--- src/rtl/tm1638_display_arbiter.sv ---
// tm1638_display_arbiter
// Collects display frames (64 segment bits + 8 LED bits) from several
// producers, keeps the newest frame per producer, and hands them one at a
// time to a TM1638 driver using round-robin arbitration. After each issue the
// arbiter waits for the driver to report busy and then idle again (or for an
// acknowledge timeout), optionally enforces an idle gap, and only then grants
// the next pending frame.

module tm1638_display_arbiter #(
    parameter int NUM_SRC        = 2,
    parameter int MIN_GAP_CYCLES = 0,
    parameter int ACK_TIMEOUT    = 15
) (
    input  logic                 i_Clk,
    input  logic                 i_Rst,
    input  logic [NUM_SRC*64-1:0] i_Segments,
    input  logic [NUM_SRC*8-1:0] i_Leds,
    input  logic [NUM_SRC-1:0]   i_Valid,
    input  logic                 i_Busy,
    output logic [63:0]          o_Segments,
    output logic [7:0]           o_Leds,
    output logic                 o_Valid,
    output logic [NUM_SRC-1:0]   o_Grant,
    output logic [NUM_SRC-1:0]   o_Drop,
    output logic                 o_Timeout
);

    localparam int IDX_W   = (NUM_SRC > 1) ? $clog2(NUM_SRC) : 1;
    // One shared counter serves both the acknowledge timeout and the gap;
    // sized for the larger of the two plus headroom so it never wraps.
    localparam int CNT_MAX = (ACK_TIMEOUT > MIN_GAP_CYCLES) ? ACK_TIMEOUT : MIN_GAP_CYCLES;
    localparam int CNT_W   = $clog2(CNT_MAX + 2);
    localparam logic [CNT_W-1:0] ACK_LAST = CNT_W'((ACK_TIMEOUT > 0) ? ACK_TIMEOUT - 1 : 0);
    localparam logic [CNT_W-1:0] GAP_LAST = CNT_W'((MIN_GAP_CYCLES > 0) ? MIN_GAP_CYCLES - 1 : 0);
    localparam logic [IDX_W-1:0] LAST_IDX = IDX_W'(NUM_SRC - 1);

    typedef enum logic [1:0] {
        S_IDLE,
        S_WAIT_ACK,
        S_WAIT_DONE,
        S_GAP
    } state_t;

    // Per-source views of the flattened input buses
    logic [63:0] src_seg [NUM_SRC];
    logic [7:0]  src_led [NUM_SRC];

    genvar gi;
    generate
        for (gi = 0; gi < NUM_SRC; gi++) begin : g_src
            assign src_seg[gi] = i_Segments[gi*64 +: 64];
            assign src_led[gi] = i_Leds[gi*8 +: 8];
        end
    endgenerate

    // Frame buffers and bookkeeping
    logic [63:0]        seg_buf_q [NUM_SRC];
    logic [7:0]         led_buf_q [NUM_SRC];
    logic [NUM_SRC-1:0] pend_q;
    logic [NUM_SRC-1:0] drop_q;
    logic [IDX_W-1:0]   rr_q;

    // Registered driver-facing outputs
    logic [63:0]        seg_out_q;
    logic [7:0]         led_out_q;
    logic [NUM_SRC-1:0] grant_q;
    logic               valid_q;
    logic               timeout_q;

    // FSM state and shared cycle counter
    state_t             state_q, state_d;
    logic [CNT_W-1:0]   cnt_q, cnt_d;
    logic               grant_now;
    logic               timeout_d;

    // Arbitration result
    logic               pick_found;
    logic [IDX_W-1:0]   pick_idx;
    logic [NUM_SRC-1:0] pick_onehot;
    logic [NUM_SRC-1:0] issue_vec;

    // Round-robin search: first pending source at or after the pointer
    always_comb begin
        int cand;
        pick_found  = 1'b0;
        pick_idx    = '0;
        pick_onehot = '0;
        cand        = 0;
        for (int off = 0; off < NUM_SRC; off++) begin
            cand = int'(rr_q) + off;
            if (cand >= NUM_SRC) begin
                cand = cand - NUM_SRC;
            end
            if (!pick_found && pend_q[cand]) begin
                pick_found        = 1'b1;
                pick_idx          = IDX_W'(cand);
                pick_onehot[cand] = 1'b1;
            end
        end
    end

    assign issue_vec = grant_now ? pick_onehot : '0;

    // Next-state logic for the issue/acknowledge/done/gap handshake
    always_comb begin
        state_d   = state_q;
        cnt_d     = cnt_q;
        grant_now = 1'b0;
        timeout_d = 1'b0;
        case (state_q)
            S_IDLE: begin
                if (pick_found && !i_Busy) begin
                    grant_now = 1'b1;
                    state_d   = S_WAIT_ACK;
                    cnt_d     = '0;
                end
            end
            S_WAIT_ACK: begin
                if (i_Busy) begin
                    state_d = S_WAIT_DONE;
                    cnt_d   = '0;
                end else if (cnt_q == ACK_LAST) begin
                    timeout_d = 1'b1;
                    state_d   = (MIN_GAP_CYCLES == 0) ? S_IDLE : S_GAP;
                    cnt_d     = '0;
                end else begin
                    cnt_d = cnt_q + 1'b1;
                end
            end
            S_WAIT_DONE: begin
                if (!i_Busy) begin
                    state_d = (MIN_GAP_CYCLES == 0) ? S_IDLE : S_GAP;
                    cnt_d   = '0;
                end
            end
            S_GAP: begin
                if (cnt_q == GAP_LAST) begin
                    state_d = S_IDLE;
                    cnt_d   = '0;
                end else begin
                    cnt_d = cnt_q + 1'b1;
                end
            end
            default: begin
                state_d = S_IDLE;
                cnt_d   = '0;
            end
        endcase
    end

    // State register
    always_ff @(posedge i_Clk) begin
        if (i_Rst) begin
            state_q <= S_IDLE;
            cnt_q   <= '0;
        end else begin
            state_q <= state_d;
            cnt_q   <= cnt_d;
        end
    end

    // Frame capture, pending/drop tracking and output loading on grant.
    // A source strobing on its own grant edge gets its old frame issued and
    // the new one kept pending; that is not a drop.
    always_ff @(posedge i_Clk) begin
        if (i_Rst) begin
            for (int k = 0; k < NUM_SRC; k++) begin
                seg_buf_q[k] <= '0;
                led_buf_q[k] <= '0;
            end
            pend_q    <= '0;
            drop_q    <= '0;
            rr_q      <= '0;
            seg_out_q <= '0;
            led_out_q <= '0;
            grant_q   <= '0;
            valid_q   <= 1'b0;
            timeout_q <= 1'b0;
        end else begin
            valid_q   <= grant_now;
            timeout_q <= timeout_d;
            if (grant_now) begin
                seg_out_q <= seg_buf_q[pick_idx];
                led_out_q <= led_buf_q[pick_idx];
                grant_q   <= pick_onehot;
                rr_q      <= (pick_idx == LAST_IDX) ? '0 : pick_idx + 1'b1;
            end
            for (int k = 0; k < NUM_SRC; k++) begin
                drop_q[k] <= i_Valid[k] & pend_q[k] & ~issue_vec[k];
                if (i_Valid[k]) begin
                    seg_buf_q[k] <= src_seg[k];
                    led_buf_q[k] <= src_led[k];
                    pend_q[k]    <= 1'b1;
                end else if (issue_vec[k]) begin
                    pend_q[k]    <= 1'b0;
                end
            end
        end
    end

    assign o_Segments = seg_out_q;
    assign o_Leds     = led_out_q;
    assign o_Valid    = valid_q;
    assign o_Grant    = grant_q;
    assign o_Drop     = drop_q;
    assign o_Timeout  = timeout_q;

endmodule

--- config.mk ---
export PLATFORM = ihp-sg13g2
export DESIGN_NAME = tm1638_display_arbiter
export DESIGN_NICKNAME = d
export VERILOG_FILES = /design/src/rtl/tm1638_display_arbiter.sv
export SDC_FILE = /design/constraint.sdc
export NUM_CORES = 1
export LEC_CHECK = 0
export BUFFER_PORTS_ARGS = -buffer_cell sg13g2_buf_2
export CORE_MARGIN = 24
export CORE_UTILIZATION = 35
export CTS_CLUSTER_DIAMETER = 100
export DETAILED_ROUTE_END_ITERATION = 10
export SYNTH_ARGS = -nofsm -noshare
export SYNTH_HDL_FRONTEND = slang
export SYNTH_SLANG_ARGS = --single-unit
--- constraint.sdc ---
create_clock -name i_Clk -period 1.32 [get_ports i_Clk]
set_input_delay 0 -clock i_Clk [delete_from_list [all_inputs] [get_ports i_Clk]]
set_output_delay 0 -clock i_Clk [all_outputs]
set_load 0.01 [all_outputs]
=== Word level (Yosys, flattened, before mapping) ===
Memories as Yosys holds them, arrays and structs flattened. A register that Yosys moved wholly into a read port is not among the register bits.
Index checks and enable logic that the tools add are counted.

* Register bits after elaboration: 16
* RAM bits: 144
* Bits of input ports: 149
* Output and inout bits: 78
* Memories: 2

* Add/sub/neg operators: 5
* Magnitude comparators: 6
* Equality and inequality tests: 8
* Multiplexer cells: 51
* Bitwise gates (word level): 12
* Reductions and logical operators: 13

{| class="wikitable"
|+ Memories
! memory !! words !! width !! read ports !! clocked after Yosys merged registers in !! wr ports !! line !! text
|-
| seg_buf_q || 2 || 64 || 1 || 1 || 2 || 57 || <nowiki>logic [63:0] seg_buf_q [NUM_SRC];</nowiki>
|-
| led_buf_q || 2 || 8 || 1 || 1 || 2 || 58 || <nowiki>logic [7:0] led_buf_q [NUM_SRC];</nowiki>
|}

{| class="wikitable"
|+ Operators with widths
! kind !! number
|-
| 64-bit two-way mux || 2
|-
| 32-bit by 1-bit greater-or-equal comparator with 1-bit output, second input constant || 2
|-
| 32-bit by 3-bit less-than comparator with 1-bit output, second input constant || 2
|-
| 32-bit two-way mux || 2
|-
| 1-bit two-way mux || 28
|-
| 5-bit two-way mux || 5
|-
| 5-bit one-hot mux with 4 select lines || 1
|-
| 2-bit two-way mux || 8
|-
| 8-bit two-way mux || 2
|-
| 2-bit one-hot mux with 4 select lines || 1
|-
| 2-bit != test, second input constant || 3
|-
| 5-bit by 1-bit adder with 5-bit output, second input constant || 1
|-
| 5-bit by 4-bit equality test with 1-bit output, second input constant || 1
|-
| 5-bit logical NOT || 1
|-
| 1-bit AND || 4
|-
| 2-bit equality test, second input constant || 2
|-
| 1-bit logical AND || 4
|-
| 1-bit bitwise OR || 4
|-
| 4-bit AND reduction || 1
|-
| 2-bit nonzero test || 2
|-
| 3-bit != test, second input constant || 1
|-
| 1-bit NOT || 3
|-
| 3-bit OR reduction || 1
|-
| 1-bit by 2-bit subtractor with 3-bit output, second input constant || 1
|-
| 11 further kinds || 13
|}

=== Depth between registers and ports, before layout ===
Gate-level depths: netlist (run 1).

* Depth after elaboration: 15
* Depth in mapped cells: 8

=== Worst setup path after synthesis (run 1) ===
No wires, ideal clock.

* Kind: register -> register
* From: register state_q[1]
* To: register seg_out_q[0], in the netlist o_Segments[0] (read register of seg_buf_q)
* Library setup time: 0.131 ns
* Data arrival time: 0.849 ns
* Path slack: 0.341 ns
* Cell stages (with the launch flop): 8
* Period minus slack after synthesis: 0.979 ns
* Cells stage by stage: dfrbpq_1 > buf_4 > or4_1 > buf_4 > buf_8 > buf_4 > nor3_2 > nor3_2

* Longest elaborated chain between the ends: 2

{| class="wikitable"
|+ RTL lines
! what !! line !! text
|-
| start: declaration || 71 || <nowiki>state_t state_q, state_d;</nowiki>
|-
| start signal: assignment || 157 || <nowiki>state_q <= state_d;</nowiki>
|-
| 2-bit logical NOT || 110 || <nowiki>case (state_q)</nowiki>
|-
| 1-bit two-way mux || 110 ||
|-
| end: declaration || 64 || <nowiki>logic [63:0] seg_out_q;</nowiki>
|}

No other way between the ends.
A chain may end at the register's enable or synchronous reset.

=== Worst setup path in the final report (run 1) ===
* From: register pend_q[0]
* To: register seg_out_q[51], in the netlist o_Segments[51] (read register of seg_buf_q)

* Longest elaborated chain between the ends: 10
* Elaborated cells on any way between the ends: 15

{| class="wikitable"
|+ RTL lines
! what !! line !! text
|-
| start: declaration || 59 || <nowiki>logic [NUM_SRC-1:0] pend_q;</nowiki>
|-
| start signal: assignment || 171 || <nowiki>pend_q <= '0;</nowiki>
|-
| start signal: indexed assignment || 193 || <nowiki>pend_q[k] <= 1'b1;</nowiki>
|-
| start signal: indexed assignment || 195 || <nowiki>pend_q[k] <= 1'b0;</nowiki>
|-
| 1-bit two-way mux (implied by the code) (3 in series) || 94 || <nowiki>if (!pick_found && pend_q[cand]) begin</nowiki>
|-
| 1-bit two-way mux || 94 ||
|-
| 1-bit logical NOT || 94 ||
|-
| 1-bit logical AND || 94 ||
|-
| 1-bit two-way mux || 94 ||
|-
| 1-bit logical AND || 112 || <nowiki>if (pick_found && !i_Busy) begin</nowiki>
|-
| 1-bit two-way mux || 112 ||
|-
| 1-bit two-way mux || 110 ||
|}

Several ways; a longest one is shown, not always the timed one. The select of a mux whose other input is x is not followed.

==> results of run 1 <==
-- Yosys cell counts (all sizes together) --
| library cell | number |
|---|---|
| a21o | 2 |
| a21oi | 226 |
| a221oi | 2 |
| and2 | 2 |
| and3 | 72 |
| buf | 113 |
| dfrbpq | 232 |
| inv | 80 |
| nand2 | 294 |
| nand2b | 2 |
| nand3 | 1 |
| nand4 | 1 |
| nor2 | 82 |
| nor2b | 3 |
| nor3 | 148 |
| nor4 | 6 |
| o21ai | 4 |
| or3 | 2 |
| or4 | 1 |
| tiehi | 1 |
| xnor2 | 3 |
| xor2 | 1 |
-- cells by family after synthesis --
| group | after synthesis |
|---|---|
| DFF | 232 |
| buffers and inverters | 193 |
| and+or+nand+nor | 614 |
| AOI/OAI and AO/OA | 234 |
| other | 1 |
| xor gates and xnor gates | 4 |
-- state kept, by name, indices dropped and copies added (netlist names) --
signal,cells
seg_buf_q,128
o_Segments,64
led_buf_q,16
o_Leds,8
cnt_q,5
o_Drop,2
o_Grant,2
pend_q,2
state_q,2
o_Timeout,1
o_Valid,1
rr_q,1
-- repair_timing --
item / in CTS / in global routing
gates resized for setup: 0 / 1
hold buffers: 148 / 0
setup endpoints to repair: 0 / 2
hold endpoints to repair: 144 / 0
-- cell usage in the layout (no fill, tap or decap), drive strengths merged, types with 72 or more instances in the layout --
cell type and n:
buf 455, nand2 294, dfrbpq 232, tiehi 232, a21oi 226, dlygate4sd3 148
nor3 148, nor2 82, inv 80, and3 72
-- area by class of cell --
| type | instances | share of cell area |
|---|---|---|
| repair buffers | 562 | 0.207 |
| tie cells | 232 | 0.0585 |
| multi-input cells | 852 | 0.266 |
| inverters | 80 | 0.0151 |
| flip-flops and latches | 232 | 0.395 |
| clock buffers | 41 | 0.0578 |
-- metal layers --
metal   GRT usage  up-vias  share of wire
Metal5          0        -              0
Metal4    0.00380        0          0.030
Metal3      0.125      189           0.44
Metal2      0.190     4637           0.53
Metal1          -     5616              -
-- power breakdown --
group / internal, mW / switching [mW] / total, mW
Sequential: 10.1 / 0.162 / 10.3
Clock: 4.01 / 2.09 / 6.11
Combinational: 0.889 / 1.04 / 1.93
Total: 15.0 / 3.29 / 18.3
-- worst max-delay path, stage by stage (launching register included) --
cell and delay (ns):
dfrbpq_1 0.25, nor2_2 0.07, nor4_2 0.14, buf_4 0.18
buf_2 0.10, buf_1 0.16, nor2_1 0.09, nor3_2 0.08
-- worst paths after layout --
| path | startpoint | slack [ns] | to | cells after the start |
|---|---|---|---|---|
| worst max-delay path | pend_q[0] | 0.13 | o_Segments[51] | 7 |
| worst min-delay path | i_Busy | 0.06 | o_Timeout | 3 |
| worst max register to register | pend_q[0] | 0.13 | o_Segments[51] | 7 |
| worst min register to register | seg_buf_q[1][0] | 0.30 | seg_buf_q[1][0] | 2 |
==> impl_metrics.json, run 1 <==
{
  "seq_area_sq_um": 11400,
  "slew_violations": 0,
  "relSlewSlack": 0.888,
  "post-cts-setup-buffers": 0,
  "cts-root-buf": "buf_8",
  "fin_skew_ns": 0.00615,
  "period_needed_ns": 1.19,
  "drt_iter0_markers": 479,
  "layout_setup_ws_ns": 0.133,
  "dp_slack_ns": 0.105,
  "p_leak_nw": 2000,
  "tns_ns": 0,
  "grt_pass1_wl_um": 76800,
  "grt_overflow": 0,
  "drive_gt1_frac": 0.168,
  "clkTransAtPathRegs_ns": 0.03,
  "critPathRequiredTime_ns": 1.48,
  "synth-seq-area-share": 0.552,
  "synthTopCellsByArea": "dfrbpq_1 55%, nand2_1 10%, a21oi_1 9.9%, nor3_1 5.0%, and3_1 4.4%",
  "ir_worst_vdd_uv": 15600,
  "start_util": 0.357,
  "cp-start-kind": "flop",
  "synth_comb_area_leader": "simple AND/OR/NAND/NOR gates",
  "wl_metal2_um": 27000,
  "hold_viol": 0,
  "drt-pass1-iter-count": 5,
  "maxCapViolCount": 0,
  "final_util": 0.498,
  "via_per_inst": 5.22,
  "vias": 10442,
  "antenna_left": 0,
  "cts_inserted_buffers": 38,
  "setup_viol": 0,
  "antenna_found_initial": 0,
  "placementRows": 63,
  "drv_fanout": 0,
  "synth_top_area_frac": 0.552,
  "powerDensity_nw_per_um2": 636,
  "n_tap_cell": 0,
  "first_global_vias": 11124,
  "gp_congestion": 0.552,
  "coreArea_sq_um": 57700,
  "max_clock_freq_mhz": 842,
  "place_area_sq_um": 24700,
  "die_w_um": 291,
  "multiInputGateArea_sq_um": 7650,
  "synth_cell_types": 28,
  "whs_ns": 0.0609,
  "stdcell_area_sq_um": 28800,
  "wl_metal3_um": 22400,
  "wirelength_um": 50900,
  "dp_cells": 1810,
  "postSynthAreaPerCell_sq_um": 16.1,
  "path_max_fanout": 8,
  "synth.cell_area_sq_um": 20600,
  "synth_top_cell_by_area": "dfrbpq_1",
  "cts_sinks": 232,
  "status": "completed",
  "diodes": 0,
  "synthSimpleGateAreaFrac": 0.265,
  "rsz0062_at_grt": "no",
  "critPathArrivalTime_ns": 1.35,
  "die_h_um": 291,
  "wl_metal4_um": 1530,
  "ys_warn_count": 1,
  "synth_seq_cells": 232,
  "synth_compound_area_frac": 0.104,
  "htree_levels": 3,
  "fillCellCount": 3276,
  "post-route-period-util": 0.899,
  "synthCells": 1278,
  "nets": 2147,
  "worst_setup_path_end_kind": "flop",
  "numPortBuffers": 226,
  "die-area_sq_um": 84500,
  "hp-class": "in2reg",
  "power.total_mw": 18.3,
  "worst_pin_slew_ns": 0.280,
  "synth-xor-area-share": 0.00282,
  "ioPinCount": 227,
  "wl_per_cell_um": 25.4,
  "drc": 0,
  "cts_tree": "built",
  "fin_cells": 1999,
  "clock_latency_ns": 0.29,
  "grt_max_degree": 9,
  "hpwl_um": 39300,
  "grt_use_total": 0.0780,
  "clk_path_buf_depth": 3,
  "syn2layout_area_growth_pct": 39.6,
  "crit_type": "reg2reg",
  "synth_mux_area_frac": 0
}
No activity file was read; power rests on OpenSTA's default activity.
==> inputs of run 2 (changes only) <==
Settings changed: ABC_AREA set to 1.
==> impl_metrics.json, run 2 <==
{
  "swShare": 0.166,
  "regMostFlops": "seg_buf_q",
  "ys_warn_count": 1,
  "first_global_vias": 9226,
  "path_max_fanout": 8,
  "final_common_cell": "buf_2",
  "fin_skew_ns": 0.00891,
  "worstHoldEndpoint": "o_Leds[6]",
  "min_from": "i_Rst",
  "die_h_um": 279,
  "grt_max_degree": 9,
  "worst_setup_path_end_kind": "flop",
  "synth.cell_area_sq_um": 18600,
  "synth_seq_cells": 232,
  "reg2reg_from": "pend_q[1]",
  "clock_latency_ns": 0.29,
  "diodes": 0,
  "hp-class": "in2reg",
  "cpMaxStageDelayCell": "buf_1",
  "drive_gt1_frac": 0.216,
  "seq_area_sq_um": 11400,
  "ioPinCount": 227,
  "post-route-period-util": 0.901,
  "cts_tree": "built",
  "yosysMostFrequentCell": "nand2_1",
  "drt-pass1-iter-count": 4,
  "via_per_inst": 5.01,
  "synthCells": 1029,
  "gp_congestion": 0.573,
  "maxCapViolCount": 0,
  "critPathRequiredTime_ns": 1.47,
  "r2r-end": "o_Segments[33]",
  "critPathArrivalTime_ns": 1.34,
  "p_leak_nw": 1810,
  "clk_path_buf_depth": 3,
  "cts_resized": 0,
  "power_frac_clock": 0.354,
  "combPwrFrac": 0.075,
  "power_switching_mw": 2.93,
  "layout_common_cells": "237 x buf_2, 235 x nand2_1, 232 x dfrbpq_1, 232 x tiehi, 155 x inv_1",
  "synthTopCellsByArea": "dfrbpq_1 61%, nand2_1 9.1%, o21ai_1 7.1%, a21oi_2 5.5%, inv_1 4.5%",
  "synth_top_area_frac": 0.610,
  "slew_violations": 0,
  "crit_buf_inv": 2,
  "postSynthAreaPerCell_sq_um": 18.1,
  "critPathTopFamily": "buffers and inverters",
  "cts_sinks": 232,
  "fillCellCount": 2902,
  "wl_per_cell_um": 26.1,
  "numPortBuffers": 226,
  "nets": 1862,
  "crit_chain": "nor2_2 > nor2_2 > nand2_2 > buf_1 > buf_1 > a22oi_1 > a21oi_2",
  "final_util": 0.503,
  "hpwl_um": 33700,
  "p_int_mw": 14.8,
  "drt_iter0_markers": 322,
  "grt_overflow": 0,
  "synth_top_cell_by_area": "dfrbpq_1",
  "reg2regPathDepth": 7,
  "vias": 8589,
  "antenna_found_initial": 0,
  "placementRows": 60,
  "crit_type": "reg2reg",
  "start_util": 0.357,
  "die_w_um": 279,
  "antenna_left": 0,
  "multiInputGateArea_sq_um": 5270,
  "rrSetupSlack_ns": 0.13,
  "post-cts-setup-buffers": 0,
  "drc": 0,
  "cts-root-buf": "buf_8",
  "powerDensity_nw_per_um2": 674,
  "drv_fanout": 0,
  "relSlewSlack": 0.848,
  "grt_use_total": 0.0750,
  "status": "completed",
  "setup_viol": 0,
  "synthTopCellsByCount": "235 x nand2_1, 232 x dfrbpq_1, 155 x inv_1, 145 x o21ai_1, 73 x a22oi_1",
  "max_clock_freq_mhz": 841,
  "htree_levels": 3,
  "worst_pin_slew_ns": 0.380,
  "hold_viol": 0,
  "ys.flop_type": "dfrbpq_1",
  "syn2layout_area_growth_pct": 40.9,
  "largest_reg_flops": 128,
  "period_needed_ns": 1.19,
  "n_tap_cell": 0,
  "cts_hold_buf": 147,
  "synth-seq-area-share": 0.610,
  "clkTransAtPathRegs_ns": 0.02,
  "cts_inserted_buffers": 39,
  "crit_path_max_incr_delay_ns": 0.23,
  "worstHoldPathCells": 3,
  "rsz0062_at_grt": "no",
  "grt_pass1_wl_um": 66600,
  "wirelength_um": 44800,
  "tns_ns": 0,
  "ir_worst_vdd_uv": 17700,
  "die-area_sq_um": 77700,
  "power_frac_seq": 0.571,
  "coreArea_sq_um": 52300,
  "cp-start-kind": "flop",
  "synth_cell_types": 23
}
run 2: power groups by stage:
| stage | registers, mW | clock network, mW | logic, mW |
|---|---|---|---|
| finish | 10.1 | 6.27 | 1.34 |
| global route | 10.1 | 6.61 | 1.48 |
| CTS | 10.1 | 6.37 | 1.32 |
| detailed placement | 10.2 | 0 | 1.05 |
| global placement | 10.2 | 0 | 1.03 |
| floorplan | 10.1 | 0 | 0.755 |
run 2: final cells by class:
class / count / share of cell area
tie: 232 / 0.0641
sequential: 232 / 0.433
clock buffer: 43 / 0.0660
timing repair buffer: 478 / 0.203
multi-input combinational: 571 / 0.201
inverter: 159 / 0.0332
run 2: worst reg2reg max path, stage by stage, from the launching register on:
cell	delay, ns
dfrbpq_1	0.19
nor2_2	0.09
nor2_2	0.04
nand2_2	0.06
buf_1	0.21
buf_1	0.23
a22oi_1	0.15
a21oi_2	0.08
run 2: logic make-up after synthesis:
| kind of cell | after synthesis | share of synthesized area |
|---|---|---|
| buffers and inverters | 225 | 0.107 |
| other | 1 | 0.000389 |
| and+or+nand+nor | 271 | 0.108 |
| xor gates and xnor gates | 2 | 0.00156 |
| AOI/OAI and AO/OA | 298 | 0.173 |
| DFF | 232 | 0.610 |
run 2: worst max path at each step:
stage / start / cells after the start / endpoint
6_report: pend_q[1] / 7 / o_Segments[33]
5_1_grt: pend_q[1] / 7 / o_Segments[14]
4_1_cts: i_Valid[0] / 7 / seg_buf_q[0][30]
3_5_place_dp: i_Rst / 7 / seg_buf_q[1][10]
3_3_place_gp: i_Rst / 7 / seg_buf_q[1][8]
2_1_floorplan: pend_q[1] / 9 / o_Leds[0]
run 2: per-stage QoR:
step	cell area, sq um	power (mW)	setup slack [ns]	std cells	hold slack, ns
finish	26300	17.7	0.130	1715	0.129
global route	26300	18.2	0.0109	1715	0.132
CTS	26300	17.8	0.105	1715	0.119
detailed placement	22100	11.2	0.110	1525	0.175
global placement	22100	11.2	0.127	1525	0.176
floorplan	20300	10.9	0.369	1260	0.0866
run 2: per-layer routing:
| metal | wire [um] | GRT usage |
|---|---|---|
| Metal4 | 958 | 0.00183 |
| Metal3 | 19800 | 0.120 |
| Metal2 | 24100 | 0.184 |
| Metal5 | 0 | 0 |
==> inputs of run 3 (changes only) <==
Settings changed: PLACE_DENSITY set to 0.63.
==> impl_metrics.json, run 3 (synthesized netlist as in run 2, its figures left out) <==
{
  "status": "completed",
  "worst_setup_path_end_kind": "flop",
  "stdcell_area_sq_um": 26300,
  "antenna_left": 0,
  "die_w_um": 279,
  "tns_ns": 0,
  "antenna_found_initial": 0,
  "p_leak_nw": 1820,
  "start_util": 0.357,
  "post-cts-setup-buffers": 0,
  "crit_path_max_incr_delay_ns": 0.25,
  "critPathRequiredTime_ns": 1.48,
  "relSlewSlack": 0.891,
  "die-area_sq_um": 77700,
  "critPathLaunch": "pend_q[0]",
  "first_global_vias": 9385,
  "cp.depth": 7,
  "wirelength_um": 45000,
  "cp-start-kind": "flop",
  "path_max_fanout": 8,
  "final_common_cell": "buf_2",
  "r2r-end": "o_Segments[54]",
  "reg2regPathDepth": 7,
  "diodes": 0,
  "gp_congestion": 0.561,
  "vias": 8664,
  "numPortBuffers": 226,
  "critPathArrivalTime_ns": 1.38,
  "drive_gt1_frac": 0.222,
  "cts_sinks": 232,
  "grt_pass1_wl_um": 67400,
  "hold_viol": 0,
  "crit_buf_inv": 2,
  "wl_per_cell_um": 26.2,
  "die_h_um": 279,
  "fillCellCount": 2908,
  "place_area_sq_um": 22200,
  "cts_tree": "built",
  "n_tap_cell": 0,
  "seq_area_sq_um": 11400,
  "rrSetupSlack_ns": 0.11,
  "cpMaxStageDelayCell": "buf_1",
  "clock_latency_ns": 0.29,
  "worstHoldPathCells": 4,
  "drt_iter0_markers": 286,
  "placementRows": 60,
  "cts-root-buf": "buf_8",
  "clk_path_buf_depth": 3,
  "setup_viol": 0,
  "crit_chain": "nor2_2 > nor2_2 > nand2_2 > buf_1 > buf_1 > a22oi_1 > a21oi_2",
  "layout_common_cells": "248 x buf_2, 235 x nand2_1, 232 x dfrbpq_1, 232 x tiehi, 155 x inv_1",
  "drt-pass1-iter-count": 4,
  "max_clock_freq_mhz": 825,
  "worst_pin_slew_ns": 0.274,
  "nets": 1867,
  "largest_reg_flops": 128,
  "coreArea_sq_um": 52300,
  "grt_max_degree": 9,
  "period_needed_ns": 1.21,
  "cts_inserted_buffers": 38,
  "drc": 0,
  "ioPinCount": 227,
  "clkTransAtPathRegs_ns": 0.03,
  "grt_overflow": 0,
  "fin_skew_ns": 0.00710,
  "slew_violations": 0,
  "grt_use_total": 0.0762,
  "critPathTopFamily": "buffers and inverters",
  "rsz0062_at_grt": "no",
  "maxCapViolCount": 0,
  "powerDensity_nw_per_um2": 668,
  "syn2layout_area_growth_pct": 41.1,
  "multiInputGateArea_sq_um": 5270,
  "htree_levels": 3,
  "min_from": "i_Segments[95]",
  "worstHoldEndpoint": "seg_buf_q[1][31]",
  "hp-class": "in2reg",
  "ir_worst_vdd_uv": 10200,
  "regMostFlops": "seg_buf_q",
  "drv_fanout": 0,
  "crit_type": "reg2reg",
  "reg2reg_from": "pend_q[0]",
  "post-route-period-util": 0.919,
  "hpwl_um": 33600,
  "via_per_inst": 5.04
}
-- run 3: stage by stage --
step                      power (mW)  hold WS [ns]  utilization  std cells  setup slack [ns]
after floorplan                 10.9        0.0866            -       1260             0.369
after global placement          11.2         0.175        0.425       1530             0.134
after detailed placement        11.3         0.179        0.425       1530             0.111
after CTS                       17.6         0.222        0.504       1719             0.102
after global routing            18.1         0.228        0.504       1719            0.0112
final                           17.6         0.259        0.504       1719             0.107
-- run 3: worst max path at each step --
stage | end | slack, ns
global placement | o_Segments[32] | 0.13
global route | o_Segments[31] | 0.01
detailed placement | o_Segments[32] | 0.11
CTS | o_Segments[32] | 0.10
finish | o_Segments[54] | 0.11
floorplan | o_Leds[0] | 0.37
-- run 3: what timing repair did --
action / 4_1_cts / 5_1_grt
endpoints found under the setup margin: 0 / 0
hold buffers: 148 / 0
gates resized for setup: 0 / 0
hold endpoints to repair: 150 / 0
-- run 3: power by group --
part | internal (mW) | switching (mW) | total, mW
clock | 4.01 | 2.08 | 6.10
combinational | 0.654 | 0.717 | 1.37
sequential | 9.97 | 0.141 | 10.1
-- run 3: worst reg2reg max path, stage delays in order, from the launching register on --
cell,delay [ns]
dfrbpq_1,0.19
nor2_2,0.09
nor2_2,0.04
nand2_2,0.05
buf_1,0.25
buf_1,0.25
a22oi_1,0.14
a21oi_2,0.07
-- run 3: per-layer routing --
metal	wire length [um]	vias to the layer above	share of wire	global-route usage
Metal1	-	4663	-	-
Metal2	23200	3850	0.52	0.181
Metal3	20600	151	0.46	0.128
Metal4	1190	0	0.026	0.00144
Metal5	0	-	0	0
-- run 3: layout make-up --
type                    instances  area share
repair buffers                484       0.207
flip-flops and latches        232       0.432
clock buffers                  41      0.0632
multi-input cells             571       0.200
inverters                     159      0.0332
tie cells                     232      0.0640
